### src/rtl/i2s_clk_gen.sv
// I2S clock master: programmable mclk divider feeding a bclk/lrclk chain with
// frame-aligned start/stop, plus bit position and strobe outputs for serializers.
module i2s_clk_gen #(
   parameter int DIV_W         = 8,
   parameter int MCLK_PER_BCLK = 4
) (
   input  logic             clk,
   input  logic             rst,
   input  logic             en,
   input  logic [DIV_W-1:0] mclk_half,
   input  logic             frame_sel,
   input  logic             i2s_mode,
   output logic             mclk,
   output logic             bclk,
   output logic             lrclk,
   output logic             busy,
   output logic [5:0]       bit_idx,
   output logic             shift_en,
   output logic             frame_start
);

   localparam int T_W = (MCLK_PER_BCLK > 1) ? $clog2(MCLK_PER_BCLK) : 1;
   localparam logic [T_W-1:0] T_LAST = T_W'(MCLK_PER_BCLK - 1);

   typedef enum logic {IDLE, RUN} state_t;

   state_t           state_q, state_d;
   logic [DIV_W-1:0] h_q, h_d;
   logic [DIV_W-1:0] c_q, c_d;
   logic [T_W-1:0]   t_q, t_d;
   logic             n64_q, n64_d;
   logic             mode_q, mode_d;
   logic             mclk_q, mclk_d;
   logic             bclk_q, bclk_d;
   logic             lrclk_q, lrclk_d;
   logic             busy_q, busy_d;
   logic [5:0]       bit_idx_q, bit_idx_d;
   logic             shift_en_q, shift_en_d;
   logic             frame_start_q, frame_start_d;
   logic [5:0]       idx_last;
   logic [5:0]       idx_next;

   // Philips mode looks one bit ahead so lrclk flips a bit early.
   function automatic logic lr_of(input logic [5:0] idx, input logic n64, input logic phil);
      logic [5:0] last;
      logic [5:0] pos;
      last = n64 ? 6'd63 : 6'd31;
      pos  = phil ? ((idx == last) ? 6'd0 : idx + 6'd1) : idx;
      return n64 ? pos[5] : pos[4];
   endfunction

   always_comb begin
      state_d       = state_q;
      h_d           = h_q;
      c_d           = c_q;
      t_d           = t_q;
      n64_d         = n64_q;
      mode_d        = mode_q;
      mclk_d        = mclk_q;
      bclk_d        = bclk_q;
      lrclk_d       = lrclk_q;
      busy_d        = busy_q;
      bit_idx_d     = bit_idx_q;
      shift_en_d    = 1'b0;
      frame_start_d = 1'b0;
      idx_last      = n64_q ? 6'd63 : 6'd31;
      idx_next      = (bit_idx_q == idx_last) ? 6'd0 : bit_idx_q + 6'd1;

      case (state_q)
         IDLE: begin
            if (en) begin
               state_d       = RUN;
               h_d           = (mclk_half == '0) ? DIV_W'(1) : mclk_half;
               n64_d         = frame_sel;
               mode_d        = i2s_mode;
               c_d           = '0;
               t_d           = '0;
               mclk_d        = 1'b0;
               bclk_d        = 1'b0;
               lrclk_d       = 1'b0;
               bit_idx_d     = 6'd0;
               busy_d        = 1'b1;
               frame_start_d = 1'b1;
            end
         end
         RUN: begin
            if (c_q == h_q - DIV_W'(1)) begin
               c_d    = '0;
               mclk_d = ~mclk_q;
               if (t_q == T_LAST) begin
                  t_d    = '0;
                  bclk_d = ~bclk_q;
                  if (bclk_q) begin
                     // Falling bclk: the only place bits advance and stop is honoured.
                     if (idx_next == 6'd0 && !en) begin
                        state_d   = IDLE;
                        mclk_d    = 1'b0;
                        bclk_d    = 1'b0;
                        lrclk_d   = 1'b0;
                        bit_idx_d = 6'd0;
                        busy_d    = 1'b0;
                     end else begin
                        shift_en_d    = 1'b1;
                        bit_idx_d     = idx_next;
                        lrclk_d       = lr_of(idx_next, n64_q, mode_q);
                        frame_start_d = (idx_next == 6'd0);
                     end
                  end
               end else begin
                  t_d = t_q + T_W'(1);
               end
            end else begin
               c_d = c_q + DIV_W'(1);
            end
         end
         default: state_d = IDLE;
      endcase
   end

   always_ff @(posedge clk or posedge rst) begin
      if (rst) begin
         state_q       <= IDLE;
         h_q           <= '0;
         c_q           <= '0;
         t_q           <= '0;
         n64_q         <= 1'b0;
         mode_q        <= 1'b0;
         mclk_q        <= 1'b0;
         bclk_q        <= 1'b0;
         lrclk_q       <= 1'b0;
         busy_q        <= 1'b0;
         bit_idx_q     <= 6'd0;
         shift_en_q    <= 1'b0;
         frame_start_q <= 1'b0;
      end else begin
         state_q       <= state_d;
         h_q           <= h_d;
         c_q           <= c_d;
         t_q           <= t_d;
         n64_q         <= n64_d;
         mode_q        <= mode_d;
         mclk_q        <= mclk_d;
         bclk_q        <= bclk_d;
         lrclk_q       <= lrclk_d;
         busy_q        <= busy_d;
         bit_idx_q     <= bit_idx_d;
         shift_en_q    <= shift_en_d;
         frame_start_q <= frame_start_d;
      end
   end

   assign mclk        = mclk_q;
   assign bclk        = bclk_q;
   assign lrclk       = lrclk_q;
   assign busy        = busy_q;
   assign bit_idx     = bit_idx_q;
   assign shift_en    = shift_en_q;
   assign frame_start = frame_start_q;

endmodule
### config.mk
export PLATFORM = asap7
export DESIGN_NAME = i2s_clk_gen
export DESIGN_NICKNAME = d
export VERILOG_FILES = /design/src/rtl/i2s_clk_gen.sv
export SDC_FILE = /design/constraint.sdc
export NUM_CORES = 1
export LEC_CHECK = 0
export BUFFER_PORTS_ARGS = -buffer_cell BUFx2_ASAP7_75t_R
export CAP_MARGIN = 20
export CORE_MARGIN = 1.5
export CORE_UTILIZATION = 66
export CORNER = TC
export CTS_BUF_LIST = BUFx8_ASAP7_75t_R
export DETAILED_ROUTE_END_ITERATION = 6
export PLACE_DENSITY = 0.95
export SYNTH_ARGS = -nofsm -noshare
export SYNTH_HDL_FRONTEND = slang
export SYNTH_SLANG_ARGS = --single-unit
### constraint.sdc
# times in ps, capacitances in fF
create_clock -name clk -period 530 [get_ports clk]
set_input_delay 106 -clock clk [delete_from_list [all_inputs] [get_ports clk]]
set_output_delay 106 -clock clk [all_outputs]
set_load 5 [all_outputs]
==> flow_metrics.env <==
export IMPL_cts_buffers_inserted=5
export IMPL_firstDrtPassIters=3
export IMPL_ys_seq_elements=33
export IMPL_power_density_mw_per_mm2=6380
export IMPL_finalNonFillerCells=335
export IMPL_end_kind="flop"
export IMPL_gp_congestion=0.548
export IMPL_layout_min_cycle_time_ps=337
export IMPL_nFillCells=228
export IMPL_cts_htree_levels=2
export IMPL_syn_area_um2=32.3
export IMPL_place_inst=327
export IMPL_grt_max_degree=34
export IMPL_regArea_um2=12.5
export IMPL_slew_headroom_pct=45.3
export IMPL_synth_adder_area_share_pct=0
export IMPL_required_ps=559
export IMPL_rsz0062_at_grt="no"
export IMPL_ys_seq_area_share_pct=38.7
export IMPL_insertion_delay_ps=47
export IMPL_setup_tns_ps=0
export IMPL_synthSimpleGateAreaFrac_pct=24.4
export IMPL_hold_slack_ps=67.1
export IMPL_dr_wl_m3_um=316
export IMPL_max_cap_viol_count=0
export IMPL_drv_slew=0
export IMPL_core_um2=47.0
export IMPL_irDropWorstVdd_v=0.00167
export IMPL_setup_viol=0
export IMPL_dpl_hpwl_um=450
export IMPL_syn_area_per_cell_um2=0.142
export IMPL_via_per_inst=6.97
export IMPL_holdCritPathClass="reg -> reg"
export IMPL_fmax_ghz=2.97
export IMPL_grt_pass1_vias=2125
export IMPL_arrival_ps=366
export IMPL_fin_nets=297
export IMPL_multiInputGateArea_um2=17.7
export IMPL_synth_comb_area_leader="simple AND/OR/NAND/NOR gates"
export IMPL_cts_sinks=33
export IMPL_synth_xor_area_share_pct=6.99
export IMPL_synth_warning_count=1
export IMPL_io_pins=25
export IMPL_drt_m2_wl_um=204
export IMPL_min_period_over_period_pct=63.6
export IMPL_numPortBuffers=24
export IMPL_wl_per_cell_um=1.79
export IMPL_critPathMaxFanout=9
export IMPL_initial_core_util_pct=68.7
export IMPL_die_w_um=10.0
export IMPL_leakage_nw=27.7
export IMPL_r2r_setup_slack_ps=193
export IMPL_clk_pin_slew_worst_paths_ps=15
export IMPL_start_kind="flop"
export IMPL_ctsResizeCount=0
export IMPL_grt_first_pass_wirelength_um=986
export IMPL_row_count=25
export IMPL_drive_above_1_share_pct=37.9
export IMPL_drcViolationCount=0
export IMPL_postCtsSetupRepairBufs=0
export IMPL_diodes=0
export IMPL_die_area_um2=99.9
export IMPL_drtIter0Drc=62
export IMPL_netlist_cell_type_count=36
export IMPL_synth_compound_area_share_pct=23.2
export IMPL_clockRootBuffer="BUFx8"
export IMPL_vias=2335
export IMPL_track_usage_pct=7.58
export IMPL_wl_um=601
export IMPL_clock_path_buffers=2
export IMPL_tightest_slew_ps=175
export IMPL_cts_hold_buf=0
export IMPL_syn_to_final_growth_pct=16.2
export IMPL_grt_overflow=0
export IMPL_ant_nets=0
export IMPL_fin_util_pct=79.8
export IMPL_hold_viol_final=0
export IMPL_dieHeight_um=10.0
export IMPL_fin_skew_ps=2.20
export IMPL_wl_m4_um=69
export IMPL_criticalPathCategory="reg -> reg"
export IMPL_synthCells=227
export IMPL_status="finished clean"
export IMPL_cts_tree="built"
[placed cells by master (no fill, tap or decap), types with 4 or more instances in the layout]
| cell type | synthesis | routed |
|---|---|---|
| BUFx8 | 0 | 7 |
| INVx1 | 31 | 31 |
| AO221x2 | 7 | 7 |
| TIEHIx1 | 1 | 33 |
| OR4x1 | 8 | 8 |
| DFFASRHQNx1 | 33 | 33 |
| OR2x2 | 7 | 7 |
| BUFx2 | 3 | 24 |
| OA21x2 | 16 | 16 |
| XOR2x2 | 4 | 4 |
| OA211x2 | 6 | 6 |
| AOI21x1 | 5 | 5 |
| AND3x1 | 6 | 6 |
| NOR2x1 | 5 | 5 |
| OR3x1 | 11 | 11 |
| AO21x1 | 10 | 10 |
| XNOR2x2 | 9 | 9 |
| AND2x2 | 12 | 12 |
| AND4x1 | 8 | 8 |
| NAND2x1 | 15 | 15 |
[layout make-up]
class | count | area share [%]
Inverter | 31 | 3.61
Clock inverter | 1 | 0.155
Tap cell | 50 | 3.88
Multi-Input combinational cell | 155 | 47.0
Sequential cell | 33 | 33.3
Timing Repair Buffer | 25 | 4.89
Tie cell | 33 | 3.84
Clock buffer | 7 | 3.26
[routing by layer]
metal	share of wire [%]	up-vias	global-route usage (%)
M1	-	878	-
M2	34	1259	16.5
M3	53	181	15.9
M4	11	17	2.37
M5	1.7	0	1.73
M6	0	0	0
M7	0	-	0
[final timing paths]
check	endpoint	start	cells after the start
worst max-delay path	bclk	h_q[2]	6
max in group asynchronous	shift_en	rst	3
worst max register to register	bclk	h_q[2]	6
worst min register to register	bit_idx[5]	bit_idx[5]	1
worst min-delay path	bit_idx[5]	bit_idx[5]	1
min in group asynchronous	h_q[4]	rst	3
[power by group]
part	switching [W]	internal, W
clock	0.0000260	0.0000450
combinational	0.0000361	0.0000430
sequential	0.0000164	0.0000728
total	0.0000785	0.000161
[critical path: stages, from the launching register on]
cell and delay [ps]:
DFFASRHQNx1 77, AND5x2 56, AND2x2 28, AND4x1 36, OR3x1 54, AND4x1 44
AO221x2 23
[through the flow]
step | setup WS (ps) | cell area (um^2) | total power, W
6_report | 193 | 37.5 | 0.000239
3_5_place_dp | 200 | 36.3 | 0.000168
3_3_place_gp | 206 | 36.3 | 0.000166
4_1_cts | 196 | 37.5 | 0.000239
5_1_grt | 186 | 37.5 | 0.000246
2_1_floorplan | 230 | 33.7 | 0.000159
[synth_stat cells (all sizes together)]
cell | n | area (um^2)
DFFASRHQN | 33 | 12.5
AND3 | 9 | 1.04
NOR2 | 5 | 0.437
OA21 | 16 | 1.63
XOR2 | 4 | 0.642
NAND2 | 15 | 1.31
OR5 | 2 | 0.233
AND4 | 8 | 0.816
AO221 | 7 | 1.12
AO31 | 2 | 0.467
OA31 | 1 | 0.219
OA22 | 2 | 0.292
OA211 | 6 | 0.700
AO211 | 2 | 0.467
AOI21 | 5 | 0.583
OR4 | 8 | 0.816
OR2 | 7 | 0.612
AO21 | 13 | 1.18
OAI21 | 3 | 0.350
AND5 | 1 | 0.292
INV | 31 | 1.36
AO32 | 3 | 0.350
OAI22 | 1 | 0.146
XNOR2 | 10 | 1.62
BUF | 7 | 0.744
NAND3 | 1 | 0.160
AND2 | 12 | 1.05
TIEHI | 1 | 0.0437
NOR3 | 1 | 0.160
OR3 | 11 | 0.962
[kinds of logic after synthesis]
group                  Yosys count
AND/OR/NAND/NOR                 80
flip-flops                      33
buffers and inverters           38
other                            1
AO/OA/AOI/OAI                   61
XOR/XNOR                        14
[flip-flops by register name, indices dropped and copies added, names as in the netlist, 2 cells and up]
signal,count
bit_idx,6
c_q,8
h_q,8
t_q,2
No activity file was read; power rests on OpenSTA's default activity.
